==> src/rtl/rv32ima_pkg.sv <==
// rtl/rv32ima_pkg.sv - shared LD/ST width encodings and LSU state type
package rv32ima_pkg;

  localparam int LDST_WIDTH_W = 3;

  localparam logic [1:0] LDST_B = 2'b00;
  localparam logic [1:0] LDST_H = 2'b01;
  localparam logic [1:0] LDST_W = 2'b10;

  typedef enum logic [2:0] {
    IDLE,
    ACC0,
    ACC1,
    RESP,
    HOLD
  } lsu_state_t;

endpackage

==> src/rtl/lsu_lane_align.sv <==
// rtl/lsu_lane_align.sv - byte strobes, store lane shift and load realign/extend
// Purely combinational; outputs cover a two-word window {hi, lo} starting at the aligned base.
module lsu_lane_align
  import rv32ima_pkg::*;
#(
  parameter int XLEN = 32,
  localparam int NB = XLEN / 8,
  localparam int OFF_W = $clog2(NB)
) (
  input  logic [OFF_W-1:0]        off,
  input  logic [LDST_WIDTH_W-1:0] width,
  input  logic [XLEN-1:0]         wdata,
  input  logic [XLEN-1:0]         lo,
  input  logic [XLEN-1:0]         hi,
  output logic [NB-1:0]           strb0,
  output logic [NB-1:0]           strb1,
  output logic [XLEN-1:0]         store0,
  output logic [XLEN-1:0]         store1,
  output logic [XLEN-1:0]         load_data
);

  logic [3:0]        bmask;
  logic [XLEN-1:0]   wmask;
  logic [2*NB-1:0]   strb2;
  logic [2*XLEN-1:0] st2;
  logic [XLEN-1:0]   ld_sh;
  logic              sign;

  always_comb begin
    bmask = 4'b1111;
    wmask = '0;
    sign  = 1'b0;
    case (width[1:0])
      LDST_B: begin
        bmask       = 4'b0001;
        wmask[7:0]  = '1;
        sign        = ld_sh[7];
      end
      LDST_H: begin
        bmask       = 4'b0011;
        wmask[15:0] = '1;
        sign        = ld_sh[15];
      end
      default: begin
        bmask       = 4'b1111;
        wmask[31:0] = '1;
        sign        = ld_sh[31];
      end
    endcase
  end

  assign strb2  = {{(2*NB-4){1'b0}}, bmask} << off;
  assign st2    = {{XLEN{1'b0}}, wdata & wmask} << {off, 3'b000};
  assign strb0  = strb2[NB-1:0];
  assign strb1  = strb2[2*NB-1:NB];
  assign store0 = st2[XLEN-1:0];
  assign store1 = st2[2*XLEN-1:XLEN];

  // width[2] selects zero extension for unsigned loads
  assign ld_sh     = XLEN'({hi, lo} >> {off, 3'b000});
  assign load_data = (ld_sh & wmask) | ({XLEN{sign & ~width[2]}} & ~wmask);

endmodule

==> src/rtl/lsu_split.sv <==
// rtl/lsu_split.sv - load/store unit request FSM with timeout and optional misaligned split
// MISALIGN_SPLIT_EN: when defined, misaligned H/W accesses become two word accesses; otherwise they trap.
module lsu_split
  import rv32ima_pkg::*;
#(
  parameter int XLEN    = 32,
  parameter int TIMEOUT = 64,
  parameter int CNT_W   = 8
) (
  input  logic                    clk,
  input  logic                    rst,
  input  logic                    req_valid,
  input  logic                    req_ren,
  input  logic                    req_wen,
  input  logic [LDST_WIDTH_W-1:0] req_width,
  input  logic [XLEN-1:0]         req_addr,
  input  logic [XLEN-1:0]         req_wdata,
  output logic                    done,
  output logic [XLEN-1:0]         load_data,
  output logic                    load_misalign,
  output logic                    store_misalign,
  output logic                    access_fault,
  output logic                    dmem_ren,
  output logic                    dmem_wen,
  output logic [XLEN-1:0]         dmem_addr,
  output logic [XLEN/8-1:0]       dmem_wstrb,
  output logic [XLEN-1:0]         dmem_store,
  input  logic [XLEN-1:0]         dmem_load,
  input  logic                    dhit
);

  localparam int NB    = XLEN / 8;
  localparam int OFF_W = $clog2(NB);

  lsu_state_t              state_q, state_d;
  logic [XLEN-1:0]         addr_q, addr_d, wdata_q, wdata_d, lo_q, lo_d, hi_q, hi_d;
  logic [LDST_WIDTH_W-1:0] width_q, width_d;
  logic [CNT_W-1:0]        cnt_q, cnt_d;
  logic                    load_q, load_d, lm_q, lm_d, sm_q, sm_d, af_q, af_d;

  logic [XLEN-1:0] base, store0, store1;
  logic [NB-1:0]   strb0, strb1;
  logic            timeout_hit;

  assign base        = {addr_q[XLEN-1:OFF_W], {OFF_W{1'b0}}};
  assign timeout_hit = (TIMEOUT != 0) && (cnt_q == CNT_W'(TIMEOUT - 1));

`ifdef MISALIGN_SPLIT_EN
  logic cross;
  assign cross = |strb1;
`else
  logic misal;
  assign misal = ((req_width[1:0] == LDST_H) && req_addr[0]) ||
                 ((req_width[1:0] == LDST_W) && (req_addr[1:0] != 2'b00));
`endif

  lsu_lane_align #(.XLEN(XLEN)) u_align (
    .off       (addr_q[OFF_W-1:0]),
    .width     (width_q),
    .wdata     (wdata_q),
    .lo        (lo_q),
    .hi        (hi_q),
    .strb0     (strb0),
    .strb1     (strb1),
    .store0    (store0),
    .store1    (store1),
    .load_data (load_data)
  );

  always_comb begin
    state_d = state_q;
    addr_d  = addr_q;
    width_d = width_q;
    wdata_d = wdata_q;
    load_d  = load_q;
    lo_d    = lo_q;
    hi_d    = hi_q;
    cnt_d   = cnt_q;
    lm_d    = lm_q;
    sm_d    = sm_q;
    af_d    = af_q;
    case (state_q)
      IDLE: begin
        if (req_valid && (req_ren || req_wen)) begin
          addr_d  = req_addr;
          width_d = req_width;
          wdata_d = req_wdata;
          load_d  = req_ren;
          lo_d    = '0;
          hi_d    = '0;
          cnt_d   = '0;
          lm_d    = 1'b0;
          sm_d    = 1'b0;
          af_d    = 1'b0;
          if (req_ren && req_wen) begin
            af_d    = 1'b1;
            state_d = RESP;
          end else if (req_width[1:0] == 2'b11) begin
            lm_d    = req_ren;
            sm_d    = req_wen;
            state_d = RESP;
          end
`ifndef MISALIGN_SPLIT_EN
          else if (misal) begin
            lm_d    = req_ren;
            sm_d    = req_wen;
            state_d = RESP;
          end
`endif
          else begin
            state_d = ACC0;
          end
        end
      end
      ACC0: begin
        if (dhit) begin
          if (load_q) lo_d = dmem_load;
`ifdef MISALIGN_SPLIT_EN
          if (cross) begin
            cnt_d   = '0;
            state_d = ACC1;
          end else
`endif
          state_d = RESP;
        end else if (timeout_hit) begin
          af_d    = 1'b1;
          state_d = RESP;
        end else begin
          cnt_d = cnt_q + CNT_W'(1);
        end
      end
`ifdef MISALIGN_SPLIT_EN
      // A fault here leaves the ACC0 bytes of a split store already written
      ACC1: begin
        if (dhit) begin
          if (load_q) hi_d = dmem_load;
          state_d = RESP;
        end else if (timeout_hit) begin
          af_d    = 1'b1;
          state_d = RESP;
        end else begin
          cnt_d = cnt_q + CNT_W'(1);
        end
      end
`endif
      RESP:    state_d = HOLD;
      HOLD:    if (!req_valid) state_d = IDLE;
      default: state_d = IDLE;
    endcase
  end

  always_ff @(posedge clk or posedge rst) begin
    if (rst) begin
      state_q <= IDLE;
      addr_q  <= '0;
      width_q <= '0;
      wdata_q <= '0;
      load_q  <= 1'b0;
      lo_q    <= '0;
      hi_q    <= '0;
      cnt_q   <= '0;
      lm_q    <= 1'b0;
      sm_q    <= 1'b0;
      af_q    <= 1'b0;
    end else begin
      state_q <= state_d;
      addr_q  <= addr_d;
      width_q <= width_d;
      wdata_q <= wdata_d;
      load_q  <= load_d;
      lo_q    <= lo_d;
      hi_q    <= hi_d;
      cnt_q   <= cnt_d;
      lm_q    <= lm_d;
      sm_q    <= sm_d;
      af_q    <= af_d;
    end
  end

  // Memory strobes decode from the state register only, so dhit never loops back into them
  always_comb begin
    dmem_ren   = 1'b0;
    dmem_wen   = 1'b0;
    dmem_addr  = '0;
    dmem_wstrb = '0;
    dmem_store = '0;
    if (state_q == ACC0) begin
      dmem_ren   = load_q;
      dmem_wen   = ~load_q;
      dmem_addr  = base;
      dmem_wstrb = strb0;
      dmem_store = load_q ? '0 : store0;
    end else if (state_q == ACC1) begin
      dmem_ren   = load_q;
      dmem_wen   = ~load_q;
      dmem_addr  = base + XLEN'(NB);
      dmem_wstrb = strb1;
      dmem_store = load_q ? '0 : store1;
    end
  end

  assign done           = (state_q == RESP);
  assign load_misalign  = done & lm_q;
  assign store_misalign = done & sm_q;
  assign access_fault   = done & af_q;

endmodule

==> config.mk <==
export PLATFORM = asap7
export DESIGN_NAME = lsu_split
export DESIGN_NICKNAME = d
export VERILOG_FILES = /design/src/rtl/rv32ima_pkg.sv /design/src/rtl/lsu_lane_align.sv /design/src/rtl/lsu_split.sv
export SDC_FILE = /design/constraint.sdc
export NUM_CORES = 1
export LEC_CHECK = 0
export BUFFER_PORTS_ARGS = -buffer_cell BUFx3_ASAP7_75t_R
export CAP_MARGIN = 20
export CORE_MARGIN = 1.5
export CORE_UTILIZATION = 59
export CORNER = TC
export DETAILED_ROUTE_END_ITERATION = 8
export PLACE_DENSITY = 0.93
export SLEW_MARGIN = 10
export SYNTH_ARGS = -nofsm -noshare
export SYNTH_HDL_FRONTEND = slang
export SYNTH_SLANG_ARGS = --single-unit
export TNS_END_PERCENT = 50
==> constraint.sdc <==
# times in ps, capacitances in fF
create_clock -name clk -period 760 [get_ports clk]
set_input_delay 152 -clock clk [delete_from_list [all_inputs] [get_ports clk]]
set_output_delay 152 -clock clk [all_outputs]
set_load 0.5 [all_outputs]
==> asap7_excerpts/config.mk <==
# Excerpt of asap7/config.mk
# The design's config.mk overrides what is set with ?=.
export DONT_USE_CELLS          = *x1p*_ASAP7* *xp*_ASAP7*
export DONT_USE_CELLS          += SDF* ICG*
export IO_PLACER_H             ?= M4
export IO_PLACER_V             ?= M5
export MIN_ROUTING_LAYER       ?= M2
export MIN_CLK_ROUTING_LAYER   ?= M4
export MAX_ROUTING_LAYER       ?= M7
==> asap7_excerpts/tech.lef <==
# Excerpt of asap7/lef/asap7_tech_1x_201209.lef
LAYER M1
  TYPE ROUTING ;
  DIRECTION VERTICAL ;
  PITCH 0.036 ;
  WIDTH 0.018 ;
END M1
LAYER M2
  TYPE ROUTING ;
  DIRECTION HORIZONTAL ;
  WIDTH 0.018 ;
  PITCH 0.045 0.036 ;
END M2
LAYER M3
  TYPE ROUTING ;
  DIRECTION VERTICAL ;
  PITCH 0.036 ;
  WIDTH 0.018 ;
END M3
LAYER M4
  TYPE ROUTING ;
  DIRECTION HORIZONTAL ;
  PITCH 0.048 ;
  WIDTH 0.024 ;
END M4
LAYER M5
  TYPE ROUTING ;
  DIRECTION VERTICAL ;
  PITCH 0.048 ;
  WIDTH 0.024 ;
END M5
LAYER M6
  TYPE ROUTING ;
  DIRECTION HORIZONTAL ;
  PITCH 0.064 ;
  WIDTH 0.032 ;
END M6
LAYER M7
  TYPE ROUTING ;
  DIRECTION VERTICAL ;
  PITCH 0.064 ;
  WIDTH 0.032 ;
  TYPE ROUTING ;
  DIRECTION VERTICAL ;
END M7
# Excerpt of asap7/lef/asap7sc7p5t_28_R_1x_220121a.lef
SITE asap7sc7p5t
  CLASS CORE ;
  SIZE 0.054 BY 0.270 ;
END asap7sc7p5t
==> asap7_excerpts/setRC.tcl <==
# Excerpt of asap7/setRC.tcl
# kohm/um and fF/um, for estimates until the routed wires are extracted.
set_layer_rc -layer M2 -resistance 4.62311E-02 -capacitance 1.84542E-01
set_layer_rc -layer M3 -resistance 3.63251E-02 -capacitance 1.53955E-01
set_layer_rc -layer M4 -resistance 2.03083E-02 -capacitance 1.89434E-01
set_layer_rc -layer M5 -resistance 1.93005E-02 -capacitance 1.71593E-01
set_layer_rc -layer M6 -resistance 1.18619E-02 -capacitance 1.76146E-01
set_layer_rc -layer M7 -resistance 1.25311E-02 -capacitance 1.47030E-01
set_wire_rc -signal -resistance 3.23151E-02 -capacitance 1.73323E-01
set_wire_rc -clock -resistance 5.13971E-02 -capacitance 1.44549E-01
==> asap7_excerpts/cells.lib <==
/* Parts of the Liberty data used for synthesis and timing (excerpt, values as in the source).
   Cells: for some kinds of gate, the type with the most instances after synthesis (run 1). It also
   covers part of the worst setup path after layout (run 1). Delay tables are given for some arcs of
   that path. Further tables are examples, with their first few index points only. Units and nominal
   conditions, the same in each file, are given once. Everything else is left out. */
/* asap7/lib/NLDM/asap7sc7p5t_AO_RVT_TT_nldm_211120.lib.gz */
library (asap7sc7p5t_AO_RVT_TT_nldm_211120) {
  delay_model : table_lookup;
  capacitive_load_unit (1,ff);
  leakage_power_unit : "1pW";
  time_unit : "1ps";
  voltage_unit : "1V";
  nom_temperature : 25;
  nom_voltage : 0.7;
  operating_conditions (PVT_0P7V_25C) {
    process : 1;
    temperature : 25;
    voltage : 0.7;
  }
  power_lut_template (power_template_7x7_x1) {
    variable_1 : input_transition_time;
    variable_2 : total_output_net_capacitance;
  }
  cell (AO21x1_ASAP7_75t_R) {
    area : 0.08748;
    leakage_power () {
      value : 121.333;
    }
    pin (Y) {
      direction : output;
      function : "(A1 * A2) + (B)";
      internal_power () {
        related_pin : "B";
        when : "(!A1 * !A2)";
        rise_power (power_template_7x7_x1) {
          index_1 ("5, 10, 20");
          index_2 ("0.72, 1.44");
          values ( \
            "0.101072, 0.105126", \
            "0.096912, 0.100737", \
            "0.092836, 0.0960597" \
          );
        }
      }
    }
    pin (A1) {
      direction : input;
      capacitance : 0.556025;
      rise_capacitance : 0.556025;
      fall_capacitance : 0.547479;
    }
    pin (A2) {
      direction : input;
      capacitance : 0.57002;
      rise_capacitance : 0.57002;
      fall_capacitance : 0.56961;
    }
    pin (B) {
      direction : input;
      capacitance : 0.570737;
      rise_capacitance : 0.56451;
      fall_capacitance : 0.570737;
    }
  }
}
/* asap7/lib/NLDM/asap7sc7p5t_INVBUF_RVT_TT_nldm_220122.lib.gz */
library (asap7sc7p5t_INVBUF_RVT_TT_nldm_211120) {
  lu_table_template (delay_template_7x7_x1) {
    variable_1 : input_net_transition;
    variable_2 : total_output_net_capacitance;
  }
  cell (BUFx3_ASAP7_75t_R) {
    area : 0.08748;
    pin (Y) {
      direction : output;
      function : "A";
      timing () {
        related_pin : "A";
        timing_sense : positive_unate;
        timing_type : combinational;
        cell_rise (delay_template_7x7_x1) {
          index_1 ("5, 10, 20, 40, 80, 160, 320");
          index_2 ("1.44, 2.88, 5.76, 11.52, 23.04, 46.08, 92.16");
          values ( \
            "15.3359, 17.743, 21.9643, 29.8402, 45.2127, 75.7325, 136.685", \
            "17.108, 19.5031, 23.7218, 31.6066, 46.9681, 77.5072, 138.462", \
            "20.3993, 22.7706, 26.961, 34.7612, 50.1283, 80.6707, 141.619", \
            "25.6271, 28.069, 32.3295, 40.228, 55.5787, 85.9752, 146.954", \
            "32.6833, 35.2581, 39.5581, 47.4627, 62.842, 93.3083, 154.336", \
            "41.9449, 44.8229, 49.3642, 57.2867, 72.6131, 103.187, 164.469", \
            "53.6869, 56.99, 62.0785, 70.2437, 85.4655, 115.86, 176.886" \
          );
        }
      }
    }
    pin (A) {
      direction : input;
      capacitance : 0.62959;
      rise_capacitance : 0.62959;
      fall_capacitance : 0.629566;
    }
  }
}
/* asap7/lib/NLDM/asap7sc7p5t_OA_RVT_TT_nldm_211120.lib.gz */
library (asap7sc7p5t_OA_RVT_TT_nldm_211120) {
  cell (OA21x2_ASAP7_75t_R) {
    area : 0.10206;
    leakage_power () {
      value : 177.822;
    }
    pin (Y) {
      direction : output;
      function : "(A1 * B) + (A2 * B)";
    }
    pin (A1) {
      direction : input;
      capacitance : 0.554684;
      rise_capacitance : 0.547145;
      fall_capacitance : 0.554684;
    }
    pin (A2) {
      direction : input;
      capacitance : 0.584891;
      rise_capacitance : 0.583924;
      fall_capacitance : 0.584891;
    }
    pin (B) {
      direction : input;
      capacitance : 0.572654;
      rise_capacitance : 0.572654;
      fall_capacitance : 0.565111;
    }
  }
}
/* asap7/lib/NLDM/asap7sc7p5t_SEQ_RVT_TT_nldm_220123.lib */
library (asap7sc7p5t_SEQ_RVT_TT_nldm_220123) {
  lu_table_template (delay_template_7x7) {
    variable_1 : input_net_transition;
    variable_2 : total_output_net_capacitance;
  }
  power_lut_template (passive_power_template_7x1) {
    variable_1 : input_transition_time;
  }
  cell (DFFASRHQNx1_ASAP7_75t_R) {
    area : 0.37908;
    leakage_power () {
      value : 288.555;
    }
    pin (QN) {
      direction : output;
      function : "IQN";
      timing () {
        related_pin : "CLK";
        timing_sense : non_unate;
        timing_type : rising_edge;
        cell_rise (delay_template_7x7) {
          index_1 ("5, 10, 20, 40, 80, 160, 320");
          index_2 ("0.72, 1.44, 2.88, 5.76, 11.52, 23.04, 46.08");
          values ( \
            "51.286, 56.4726, 65.0016, 79.1087, 103.387, 149.391, 240.437", \
            "53.0107, 58.1956, 66.7304, 80.8384, 105.117, 151.12, 242.151", \
            "56.3661, 61.5683, 70.0939, 84.197, 108.496, 154.343, 245.679", \
            "61.9452, 67.1315, 75.668, 89.7751, 114.05, 160.054, 251.087", \
            "69.8395, 75.034, 83.5705, 97.6775, 121.97, 167.944, 259.157", \
            "80.5917, 85.7686, 94.3048, 108.414, 132.658, 178.637, 269.669", \
            "94.6007, 99.7828, 108.309, 122.414, 146.703, 192.672, 283.54" \
          );
        }
      }
    }
    pin (CLK) {
      direction : input;
      capacitance : 0.462899;
      rise_capacitance : 0.462899;
      fall_capacitance : 0.461096;
      internal_power () {
        when : "(!D * !RESETN * !SETN * !QN)";
        rise_power (passive_power_template_7x1) {
          index_1 ("5, 10, 20");
          values ( \
            "0.267014, 0.264108, 0.259228" \
          );
        }
      }
    }
    pin (D) {
      direction : input;
      capacitance : 0.561679;
      rise_capacitance : 0.561679;
      fall_capacitance : 0.558755;
    }
    pin (RESETN) {
      direction : input;
      capacitance : 0.73979;
      rise_capacitance : 0.73979;
      fall_capacitance : 0.737324;
    }
    pin (SETN) {
      direction : input;
      capacitance : 1.07945;
      rise_capacitance : 1.07724;
      fall_capacitance : 1.07945;
    }
    ff (IQN,IQNN) {
      clear : "!SETN";
      clocked_on : "CLK";
      next_state : "!D";
      preset : "!RESETN";
    }
  }
}
======== Word level (Yosys, flattened, before mapping) ========
Index checks and enable logic that the tools add are counted.
cells by class
  bitwise operators ....................... 11
  mux-type cells .......................... 43
  eq/ne operators ......................... 17
  add/sub/neg operators ................... 2
  shift operators ......................... 3
  reductions and logical operators ........ 16
operator list
  kind                   number
  $mux 32                9
  $and 32x32->32         3
  $pmux 32 s2            1
  $shl 32x5->64          1
  $add 32x3->32 const B  1
  $mux 8                 4
  $not 32->32            1
  $or 32x32->32          1
  $shr 32x5->32          1
  $mux 16                1
  $pmux 8 s2             1
  $mux 1                 14
  $ne 2x2->1 const B     7
  $mux 3                 4
  $pmux 3 s4             1
  $reduce_and 4->1       3
  $add 8x1->8 const B    1
  $eq 8x6->1 const B     1
  $mux 4                 2
  $pmux 4 s2             1
  $shl 4x2->8            1
  $eq 3x2->1 const B     2
  $mux 2                 3
  $and 1x1->1            4
  other kinds (15)       24
word-level totals
  logic and storage cells ................. 102
  output and inout port bits .............. 106
  register bits after elaboration ......... 114

======== Depth between registers and ports, before layout ========
Gate-level depths: netlist (run 1).
  depth in word-level cells ............... 8
  mapped depth ............................ 8
  gate-level depth less buffers ........... 5

======== Modules after synthesis ========
Synthesis (run 1) repeated with hierarchy kept, for this count alone.
second synthesis, totals
  cells, all modules ...................... 1081
  area, all modules ....................... 131.220 um2
by module, submodules not included
  module          area an instance (um2)  cells an instance  times used  seq. area each (um2)
  lsu_split       93.706                  688                1           43.215
  lsu_lane_align  37.514                  393                1           0.000

======== Worst setup path after synthesis (run 1) ========
Ideal clock, no wire load.
  path kind ............................... register to output
  start point ............................. reg addr_q[6]
  end point ............................... out dmem_addr[23]
  cell stages (with the launch flop) ...... 7
  arrival ................................. 286.7 ps
  path slack .............................. 321.3 ps
  data required time ...................... 608.0 ps
  cell sequence ........................... DFFASRHQNx1 OR5x1 BUFx6f OR3x1 OR4x1 AO21x1 OA21x2
between the ends
  longest elaborated chain between the ends .. 3
ends and longest elaborated chain
  item                    line              text
  start, declared         lsu_split.sv:36   logic [XLEN-1:0] addr_q, addr_d, wdata_q, wdata_d, lo_q, lo_d, hi_q, hi_d;
  start signal, assigned  lsu_split.sv:167  addr_q <= addr_d;
  $add 32x3->32           lsu_split.sv:196  dmem_addr = base + XLEN'(NB);
  $mux 32                 lsu_split.sv:193  end else if (state_q == ACC1) begin
  $mux 32                 lsu_split.sv:187  if (state_q == ACC0) begin
  end, declared           lsu_split.sv:25   output logic [XLEN-1:0] dmem_addr,
No other way between the ends.

======== Worst setup path after layout (run 1) ========
  start point ............................. reg state_q[1]
  end point ............................... out dmem_store[7]
between the ends
  longest elaborated chain between the ends .. 3
  elaborated cells between the ends (all ways) .. 4
  those cells by class .................... eq/ne (2); mux (2)
ends and longest elaborated chain
  item                    line              text
  start, declared         lsu_split.sv:35   lsu_state_t state_q, state_d;
  start signal, assigned  lsu_split.sv:166  state_q <= state_d;
  $eq 3x2->1              lsu_split.sv:193
  $mux 32                 lsu_split.sv:193
  $mux 32 *               lsu_split.sv:187
  end, declared           lsu_split.sv:27   output logic [XLEN-1:0] dmem_store,
Every way passes the cells marked *; elsewhere a longest branch is shown, timed or not.

======== Use of the excerpt's cells after synthesis (run 1) ========
instances and area
  library cell      number  area (um2)
  AO21x1            139     12.160
  DFFASRHQNx1       114     43.215
  OA21x2            95      9.696
  BUFx3             3       0.262
  other types (30)  524     47.356
  all cells         875     112.689

======== Cell delays on the worst setup path of the routed design (run 1) ========
Extracted parasitics: loads include the wires, and delays are computed at the effective capacitance, not at the whole load.
start of the path
  path kind ............................... register to output
  launch clock arrival .................... 84.5 ps
arcs
  library cell  pins       edges         input wire delay (ps)  slew at the input (ps)  load capacitance (fF)  arc delay (ps)
  DFFASRHQNx1   CLK to QN  rise to rise  0.0                    13.9                    3.48                   70.9
  AND2x2        B to Y     rise to rise  0.2                    45.3                    32.19                  89.1
  AND2x2        B to Y     rise to rise  0.6                    156.8                   18.69                  78.8
  AND3x1        C to Y     rise to rise  1.1                    94.3                    12.05                  80.6
  AND2x2        B to Y     rise to rise  2.9                    117.7                   3.65                   45.4
  AO222x2       C2 to Y    rise to rise  0.6                    25.2                    0.81                   27.0
  BUFx3         A to Y     rise to rise  0.1                    13.6                    0.78                   17.2
end of the path
  arrival ................................. 499.1 ps
  data required time ...................... 608.0 ps
  path slack .............................. 108.9 ps

==> results.md, run 1 <==
- Outcome: finished clean
- Required @ worst endpoint: roughly 610 ps
- GRT Total Usage: between 10% and 20%
- Grt ovf: 0
- WL per Instance: 2.418 um
- Inserted Clock Buffers: 17
- Top-count cell post-synth: AO21x1
- DRC Markers: 0
- Core area: around 190 sq um
- Largest net degree at the start of global routing: a little under 60
- Final WS setup: 108.9 ps
- 1st-iter DRT viols: roughly 320
- Final setup fails: 0
- Vias in the first global route: approximately 8700
- Clk slew on worst S/H paths: approximately 15 ps
- Setup WS pre-CTS: 204.2 ps
- M2 Track Usage GR: roughly 30%
- Switch share: 41.06%
- Crit Path Class: register to output pin
- Clock Tree Buf Depth: 2
- Syn Area/Cell: 0.1288 sq um
- Fin. max-slew vios: 0
- Async SR Flop Fraction: between 90% and 100%
- Num ports: about 210
- Clock Skew: around 5.7 ps
- Row count: 50
- Root buffer cell: BUFx4
- Synth warn: 1
- Int Pwr: 0.8202 mW
- Pleak: between 100 and 150 nW
- Worst-margin pin slew: 232.5 ps
- Clock network fraction of total power: 15.2%
- Post-DRT Antenna Nets: 0
- Global Route M4 Usage: 4.833%
- # hold bufs at CTS: 0
- Area Overhead vs Synth: 24.44%
- Tcrit/Tclk final: ~86%
- Clock latency on the worst-skew pair: 85 ps
- Detailed Place HPWL: 2253 um
- Global placement routability congestion: a little under 0.6
- Die span in y: approximately 17 um
- Sequential area share after synthesis: between 30% and 40%
- First-pass GRT wire length: ~4700 um
- Power per Cell Area: 9925 nW/um^2
- Sequential share of power: 28.2%
- Sw Pwr: between 0.5 and 0.6 mW
- Die W: about 17 um
- Netlist cell types: 34
- Post-route minimum period: ~650 ps
- Fin nets: 1259
- Post-cts repair resize count: 0
- Share of layout cells above drive strength 1: a little over a third
- Placed cell area: 134.9 sq um
- Hold Violations, Final: 0
- Dominant cell type by area after synthesis: DFFASRHQNx1
- CP Max Fanout: between 40 and 50
- Htree depth: 4
- Post-synthesis register bit count: roughly 110
- Filler cell count: about 970
- VDD IR-drop max: ~2900 uV
- Top FF cell, synth: DFFASRHQNx1
- Ant. Diodes: 0
- Worst Setup End Kind: output pin
- Max_cap viols: 0
- CTS Sinks: ~110
- Via density: ~7.8
- Crit path DAT: 499 ps
- Port bufs: 208
- CTS tree: built
- Ranking of synthesized cells by area: DFFASRHQNx1 38%, AO21x1 11%, OA21x2 8.6%
- Fmax: 1536 MHz
- RSZ-0062 raised after global routing: false
- Global Route M3 Usage: between 20% and 30%
- Max_slew headroom: around 27%
- Initial core utilization: between 60% and 70%
- Comb pwr share: 56.6%
- Total Wirelength: 3064 um
- Area share of the largest cell type after synthesis: about two fifths
- First-pass DRT Iterations: 4
- Top Usage Layer GRT: M2
- Hold WC Path Type: register to register
- Fin Setup TNS: 0 ps
- Cell count after synthesis: 875
- Design Area, Final: ~140 sq um
- Critical path startpoint category: register
- Postcts setup bufs: 0
- Mapped Area: approximately 110 sq um
- Via count: roughly 9900
- Synth top cells by count: 139 x AO21x1, 114 x DFFASRHQNx1, 95 x OA21x2
- Die area: 282.9 sq um
==> flip-flops by register name, indices dropped and copies added (netlist names) <==
| signal | flops |
|---|---|
| addr_q | 32 |
| af_q | 1 |
| cnt_q | 8 |
| lm_q | 1 |
| lo_q | 32 |
| load_q | 1 |
| sm_q | 1 |
| state_q | 3 |
| wdata_q | 32 |
| width_q | 3 |
==> power groups by stage <==
| stage | Combinational, mW | Sequential [mW] | Clock [mW] |
|---|---|---|---|
| after floorplan | 0.626 | 0.362 | 0 |
| after global placement | 0.769 | 0.392 | 0 |
| after detailed placement | 0.779 | 0.393 | 0 |
| after CTS | 0.783 | 0.390 | 0.212 |
| after global routing | 0.821 | 0.398 | 0.218 |
| final | 0.787 | 0.393 | 0.212 |
==> metal layers <==
metal	share of wire, %	wire length (um)
M6	0.065	2
M3	48	1462
M2	31	946
M7	0	0
M5	4.6	140
M4	17	512
==> worst max-delay path, cell delays in order (launching register included) <==
cell and delay (ps):
DFFASRHQNx1 71, AND2x2 89, AND2x2 79, AND3x1 81, AND2x2 45, AO222x2 27, BUFx3 17
==> layout make-up <==
cell class	instances	area [sq um]	share of cell area (%)
timing repair buffer	220	19.83	14.14
clock buffer	24	4.607	3.286
inverter	88	3.878	2.766
multi-input combinational	597	59.94	42.74
tap	100	2.916	2.079
tie	116	5.074	3.618
clock inverter	8	0.7727	0.5511
sequential	114	43.22	30.82
==> kinds of logic (layout without fill, tap and decap cells) <==
group | Yosys count | in the layout | share of synthesized area (%)
compound gates | 368 | 368 | 34.75
flops | 114 | 114 | 38.35
simple gates | 228 | 228 | 18.29
buf+inv | 162 | 340 | 8.384
xor+xnor | 1 | 1 | 0.1423
other cells | 2 | 116 | 0.07763
==> per-stage QoR <==
stage                     utilization (%)  total power, mW  std cells  hold slack [ps]
final                               75.44            1.392       1267            63.37
after global routing                75.44            1.437       1267            64.95
after CTS                           75.44            1.385       1267            63.11
after detailed placement            72.54            1.173       1235            63.19
after global placement              72.20            1.161       1233            63.97
after floorplan                         -           0.9884        989            60.19
==> layout by cell type (no fill, tap or decap), drive strengths merged <==
| cell | synthesis | final |
|---|---|---|
| BUF | 74 | 244 |
| AO21 | 139 | 139 |
| DFFASRHQN | 114 | 114 |
| TIEHI | 1 | 114 |
| INV | 88 | 96 |
| OA21 | 95 | 95 |
| NAND2 | 75 | 75 |
| AND3 | 45 | 45 |
| OR3 | 33 | 33 |
| OAI21 | 29 | 29 |
| AO22 | 26 | 26 |
| NOR2 | 24 | 24 |
| OA211 | 21 | 21 |
| OR4 | 20 | 20 |
| OAI22 | 14 | 14 |
| AOI21 | 13 | 13 |
| AND2 | 12 | 12 |
| AO32 | 12 | 12 |
| OR2 | 7 | 7 |
| OR5 | 6 | 6 |
| OA22 | 6 | 6 |
| AO222 | 5 | 5 |
| AND4 | 4 | 4 |
| OA222 | 4 | 4 |
| NOR3 | 2 | 2 |
| AOI211 | 2 | 2 |
| TIELO | 1 | 2 |
| AO221 | 1 | 1 |
| AOI22 | 1 | 1 |
| XNOR2 | 1 | 1 |
==> path summary, 6_finish.rpt <==
kind / from / endpoint / slack [ps] / depth (start not counted)
max: state_q[1]$_DFFE_PP0P_ / dmem_store[7] / 109 / 6
min: af_q$_DFFE_PP0P_ / af_q$_DFFE_PP0P_ / 63 / 1
max reg2reg: state_q[1]$_DFFE_PP0P_ / lo_q[21]$_DFFE_PP0P_ / 327 / 5
min reg2reg: af_q$_DFFE_PP0P_ / af_q$_DFFE_PP0P_ / 63 / 1
max in group asynchronous: rst / lo_q[31]$_DFFE_PP0P_ / 503 / 5
min in group asynchronous: rst / addr_q[12]$_DFFE_PP0P_ / 82 / 2
Power figures use the tool's default switching activity.
==> run 2, diff against run 1 <==
Settings changed: CAP_MARGIN 20 to default, CORE_MARGIN 1.5 to 2.5.
==> run 2 against run 1 <==
Net effect: worst hold slack gained 3.1 ps; clock power shrank 4%; utilization shrank 0.56 points; sequential share of layout area grew 0.23 points; die area grew 25%; maximum frequency grew 4.4%; combinational power is essentially flat; final area shrank 0.75%; cell count shrank 0.39%; global-route usage shrank 2.1 points; setup slack gained 28 ps; clock-buffer cell count is the same.
==> results.md, run 2 (synthesized netlist as in run 1, its figures left out) <==
- Outcome: finished clean
- WL per Instance: 2.569 um (+6.2%)
- Ant. Diodes: 0 (unchanged)
- First-pass DRT Iterations: 4 (unchanged)
- Detailed Place HPWL: 2406 um (+6.8%)
- Sw Pwr: 0.5682 mW (-0.56%)
- Largest regs: addr_q: 32 flops, lo_q: 32 flops, wdata_q: 32 flops
- Setup WS pre-CTS: 236.3 ps (+32.09 ps)
- Worst Hold Depth: 1 (unchanged)
- FF-to-FF setup slack: 327 ps (about the same)
- Die W: 18.82 um (+12%)
- Final Util: 74.87% (-0.56 points)
- Crit Path Class: register to output pin
- Most frequent cells in the layout: 216 x BUFx3, 139 x AO21x1, 114 x DFFASRHQNx1, 114 x TIEHIx1, 95 x OA21x2
- Clk slew on worst S/H paths: 14 ps (about the same)
- Grt ovf: 0 (unchanged)
- Reg2reg path depth: 5 (unchanged)
- Worst hold start: af_q$_DFFE_PP0P_
- R2R Path End: lo_q[2]$_DFFE_PP0P_
- Fin nets: 1256 (-0.24%)
- Pleak: 111.0 nW (-1.5%)
- Comb pwr share: 56.9% (+0.3 points)
- Critical path startpoint category: register
- Initial core utilization: 60.62% (unchanged)
- Clock Skew: 4.948 ps (-0.7184 ps)
- Postcts setup bufs: 0 (unchanged)
- Fin Setup TNS: 0 ps (unchanged)
- Sequential share of power: 28.4% (+0.2 points)
- # hold bufs at CTS: 0 (unchanged)
- Vias in the first global route: 8856 (+1.8%)
- Post-cts repair resize count: 0 (unchanged)
- Switch share: 40.99% (-0.072 points)
- Row count: 50 (unchanged)
- Via count: 9908 (+0.061%)
- Total Wirelength: 3242 um (+5.8%)
- Crit path DAT: 471 ps (-28 ps)
- Power per Cell Area: 9961 nW/um^2 (+0.37%)
- Tcrit/Tclk final: 82.03% (-3.6 points)
- Cell mode on critical path: INVx1
- Worst Setup SP: addr_q[1]$_DFFE_PP0P_
- RSZ-0062 raised after global routing: false
- Fmax: 1604 MHz (+4.4%)
- Hold Violations, Final: 0 (unchanged)
- Core area: 185.9 sq um (unchanged)
- Final Hold Slack: 66.48 ps (+3.108 ps)
- Clock Tree Buf Depth: 2 (unchanged)
- Port bufs: 208 (unchanged)
- VDD IR-drop max: 3203 uV (+12%)
- CTS Sinks: 114 (unchanged)
- CP cell instances: INVx1 > AND4x1 > NAND2x1 > OA222x2 > INVx1 > BUFx3
- Worst Setup End Kind: output pin
- Global placement routability congestion: 0.5825 (-1.7%)
- Clock network fraction of total power: 14.6% (-0.6 points)
- Final WS setup: 136.5 ps (+27.69 ps)
- CTS tree: built
- Design Area, Final: 139.2 sq um (-0.75%)
- Num ports: 211 (unchanged)
- Via density: 7.851 (+0.46%)
- Hold WC Path Type: register to register
- Htree depth: 4 (unchanged)
- Worst-margin pin slew: 231.0 ps (-1.535 ps)
- CP max stage delay: 121 ps (+32 ps)
- Inserted Clock Buffers: 17 (unchanged)
- Root buffer cell: BUFx4
- Post-route minimum period: 623.5 ps (-27.69 ps)
- Die area: 354.2 sq um (+25%)
- Int Pwr: 0.8180 mW (-0.26%)
- Share of layout cells above drive strength 1: 34.42% (-0.28 points)
- Commonest non-fill, non-tap cell in the layout: BUFx3
- GRT Total Usage: 10.72% (-2.1 points)
- Die span in y: 18.82 um (+12%)
- DRC Markers: 0 (unchanged)
- Max_slew headroom: 27.81% (+0.48 points)
- Clock latency on the worst-skew pair: 83 ps (about the same)
- Final setup fails: 0 (unchanged)
- Post-DRT Antenna Nets: 0 (unchanged)
- 1st-iter DRT viols: 317 (-1.9%)
- Hold EP: af_q$_DFFE_PP0P_
- Placed Cells incl. Taps: 1232 (-0.24%)
- Largest net degree at the start of global routing: 112 (+93%)
- Area Overhead vs Synth: 23.51%
- First-pass GRT wire length: 4941 um (+5.5%)
- Finished Layout Cells: 1262 (-0.39%)
- Reg-to-Reg Start: state_q[1]$_DFFE_PP0P_
- CP max stage cell: DFFASRHQNx1
- Total power: 1.386 mW (-0.38%)
- Fin. max-slew vios: 0 (unchanged)
- Placed cell area: 134.1 sq um (-0.58%)
- Required @ worst endpoint: 608 ps (about the same)
- Max_cap viols: 0 (unchanged)
- CP Max Fanout: 23 (-44%)
-- run 2: changes by cell type in the layout (fill, tap and decap cells not counted) --
cell | before | now
BUFx16f | 2 | 0
BUFx6f | 2 | 1
INVx3 | 2 | 4
INVx4 | 2 | 1
INVx5 | 4 | 2
INVx6 | 1 | 0
-- run 2: final cells by class --
| cell class | count | area (sq um) |
|---|---|---|
| Multi-Input combinational cell | 597 | 59.94 |
| Sequential cell | 114 | 43.22 |
| Timing Repair Buffer | 217 | 19.04 |
| Clock buffer | 24 | 4.607 |
| Fill cell | 913 | 46.71 |
| Inverter | 88 | 3.878 |
| Tap cell | 100 | 2.916 |
| Clock inverter | 6 | 0.5103 |
| Tie cell | 116 | 5.074 |
-- run 2: worst max path at each step --
stage	end	slack, ps	depth (start not counted)
floorplan	addr_q[0]$_DFFE_PP0P_	303	1
global placement	dmem_store[18]	244	6
detailed placement	dmem_store[22]	236	6
CTS	dmem_store[22]	148	6
global route	dmem_store[22]	126	6
finish	dmem_store[22]	137	6
-- run 2: power by group through the flow --
stage               Sequential [mW]  Combinational (mW)  Clock [mW]
floorplan                     0.362               0.626           0
global placement              0.393               0.775           0
detailed placement            0.394               0.784           0
CTS                           0.392               0.787       0.203
global route                  0.399               0.827       0.210
finish                        0.394               0.789       0.203
-- run 2: layer usage --
metal / routed length (um) / vias to the layer above / share of wire, % / track usage [%]
M1: - / 3543 / - / -
M2: 1026 / 5246 / 32 / 22.81
M3: 1439 / 977 / 44 / 19.43
M4: 556 / 142 / 17 / 5.730
M5: 220 / 0 / 6.8 / 4.961
M6: 0 / 0 / 0 / 0
M7: 0 / - / 0 / 0
-- run 2: critical path, delay by kind of cell (launching register included) --
kind	cells	cell delay [ps]
flops	1	121
buf+inv	3	109
simple gates	2	106
compound gates	1	45
==> run 3, diff against run 2 <==
Settings changed: CORE_UTILIZATION 59 to 50, PLACE_DENSITY 0.93 to 0.85.
Clock period 760 ps to 560 ps, I/O delays scaled along.
==> run 3 against run 2 <==
Net effect: non-clock buffer count rose by 6; worst hold slack worse by 17 ps; clock skew down 0.27 ps; critical endpoint is now dmem_addr[31]; largest cell class unchanged; largest power group unchanged.
==> results.md, run 3 (synthesized netlist as in run 1, its figures left out) <==
- Root buffer cell: BUFx4
- Worst-margin pin slew: 244.2 ps (+13.21 ps)
- CP cell instances: OR5x2 > OR4x1 > OR3x1 > OR3x1 > AO22x2 > BUFx3
- Initial core utilization: 51.67% (-8.9 points)
- Critical path startpoint category: register
- DRC Markers: 0 (unchanged)
- Hold EP: addr_q[19]$_DFFE_PP0P_
- FF-to-FF setup slack: 162 ps (-164 ps)
- Int Pwr: 1.113 mW (+36%)
- Placed Cells incl. Taps: 1246 (+1.1%)
- Num ports: 211 (unchanged)
- Clock latency on the worst-skew pair: 82 ps (about the same)
- Htree depth: 4 (unchanged)
- Fin. max-slew vios: 0 (unchanged)
- Worst Hold Depth: 2 (+1)
- Reg-to-Reg Start: state_q[1]$_DFFE_PP0P_
- Hold Violations, Final: 0 (unchanged)
- Area Overhead vs Synth: 24.30%
- Required @ worst endpoint: 448 ps (-160 ps)
- Worst Setup End Kind: output pin
- M3 routed WL: 1426 um (-0.90%)
- Fin nets: 1262 (+0.48%)
- Crit Path Class: register to output pin
- WL per Instance: 2.569 um (about the same)
- Design Area, Final: 140.1 sq um (+0.64%)
- CP Max Fanout: 13 (-43%)
- Sequential share of power: 27.6% (-0.8 points)
- GRT Total Usage: 9.562% (-1.2 points)
- CTS Sinks: 114 (unchanged)
- R2R Path End: lo_q[25]$_DFFE_PP0P_
- Final Hold Slack: 49.87 ps (-16.61 ps)
- Cell mode on critical path: OR3x1
- Outcome: finished clean
- Final setup fails: 0 (unchanged)
- Clock network fraction of total power: 14.6% (about the same)
- Placed cell area: 134.9 sq um (+0.61%)
- Core area: 218.1 sq um (+17%)
- Clk slew on worst S/H paths: 14 ps (about the same)
- Clock Skew: 4.679 ps (-0.2694 ps)
- Sw Pwr: 0.7679 mW (+35%)
- Ant. Diodes: 0 (unchanged)
- 1st-iter DRT viols: 298 (-6.0%)
- Port bufs: 208 (unchanged)
- Die span in y: 20.01 um (+6.3%)
- # hold bufs at CTS: 0 (unchanged)
- CP max stage delay: 85 ps (-36 ps)
- Global placement routability congestion: 0.5739 (-1.5%)
- CP max stage cell: DFFASRHQNx1
- Detailed Place HPWL: 2478 um (+3.0%)
- Fin Setup TNS: 0 ps (unchanged)
- Tcrit/Tclk final: between 90% and 100%
- Commonest non-fill, non-tap cell in the layout: BUFx3
- Largest regs: addr_q: 32 flops, lo_q: 32 flops, wdata_q: 32 flops
- RSZ-0062 raised after global routing: false
- Post-DRT Antenna Nets: 0 (unchanged)
- Pleak: 111.9 nW (+0.77%)
- VDD IR-drop max: 4419 uV (+38%)
- M2 WL: 1044 um (+1.8%)
- Via density: 7.630 (-2.8%)
- Max_cap viols: 0 (unchanged)
- Die W: 20.01 um (+6.3%)
- First-pass DRT Iterations: 4 (unchanged)
- Worst hold start: req_addr[19]
- Most frequent cells in the layout: 220 x BUFx3, 139 x AO21x1, 114 x DFFASRHQNx1, 114 x TIEHIx1, 95 x OA21x2
- Grt ovf: 0 (unchanged)
- CTS tree: built
- Comb pwr share: 57.8% (+0.9 points)
- Die area: 400.5 sq um (+13%)
- Vias in the first global route: 8557 (-3.4%)
- Total Wirelength: 3283 um (+1.3%)
- Via count: 9751 (-1.6%)
- Share of layout cells above drive strength 1: 34.96% (+0.53 points)
- Inserted Clock Buffers: 17 (unchanged)
- First-pass GRT wire length: 4905 um (-0.73%)
- Crit path DAT: 437 ps (-35 ps)
- Row count: 54 (+8.0%)
- Max_slew headroom: 23.68% (-4.1 points)
- Reg2reg path depth: 5 (unchanged)
- Fmax: ~1800 MHz
- Switch share: 40.81% (-0.17 points)
- Hold WC Path Type: input pin to register
- Power per Cell Area: 13430 nW/um^2 (+35%)
- Post-route minimum period: 548.5 ps
- M4 WL: 554 um (-0.36%)
- Largest net degree at the start of global routing: 77 (-31%)
- Finished Layout Cells: 1278 (+1.3%)
- Clock Tree Buf Depth: 2 (unchanged)
-- run 3: worst max path at each step --
stage	startpoint	end	slack, ps
after floorplan	rst	addr_q[0]$_DFFE_PP0P_	143
final	addr_q[3]$_DFFE_PP0P_	dmem_addr[31]	11
after CTS	addr_q[3]$_DFFE_PP0P_	dmem_addr[31]	0.9
after detailed placement	addr_q[3]$_DFFE_PP0P_	dmem_addr[31]	93
after global routing	addr_q[3]$_DFFE_PP0P_	dmem_addr[31]	1
after global placement	addr_q[3]$_DFFE_PP0P_	dmem_addr[31]	96
-- run 3: per-layer routing --
| metal | track usage (%) | up-vias |
|---|---|---|
| M5 | 4.991 | 4 |
| M1 | - | 3557 |
| M2 | 20.46 | 5191 |
| M3 | 16.94 | 851 |
| M7 | 0 | - |
| M4 | 4.982 | 148 |
| M6 | 0 | 0 |
-- run 3: per-stage QoR --
stage                     total power, mW  setup WS (ps)  utilization (%)
after detailed placement            1.607          92.82            61.85
after floorplan                     1.341          143.1                -
after global routing                1.951          1.050            64.23
after CTS                           1.882         0.8744            64.21
after global placement              1.594          96.09            61.85
final                               1.881          11.47            64.23
-- run 3: layout make-up --
cell class / instances / area (sq um)
Clock buffer: 25 / 4.622
Clock inverter: 7 / 0.5395
Fill cell: 1172 / 78.02
Inverter: 88 / 3.878
Multi-Input combinational cell: 597 / 59.95
Sequential cell: 114 / 43.22
Tap cell: 108 / 3.149
Tie cell: 116 / 5.074
Timing Repair Buffer: 223 / 19.64
-- run 3: worst max-delay path, delay by kind of cell (launching register included) --
| family | cells | cell delay (ps) |
|---|---|---|
| AOI/OAI and AO/OA | 1 | 27 |
| and+or+nand+nor | 4 | 219 |
| buffers and inverters | 1 | 18 |
| DFF | 1 | 85 |
-- run 3: repair_timing --
action / 4_1_cts / 5_1_grt
setup buffers: 0 / 0
setup endpoints to repair: 0 / 4
gates resized for setup: 0 / 2
-- run 3: power by group through the flow --
stage / registers, mW / clock network [mW] / logic, mW
global placement: 0.520 / 0 / 1.07
CTS: 0.517 / 0.276 / 1.09
detailed placement: 0.522 / 0 / 1.09
floorplan: 0.492 / 0 / 0.850
global route: 0.527 / 0.285 / 1.14
finish: 0.519 / 0.275 / 1.09
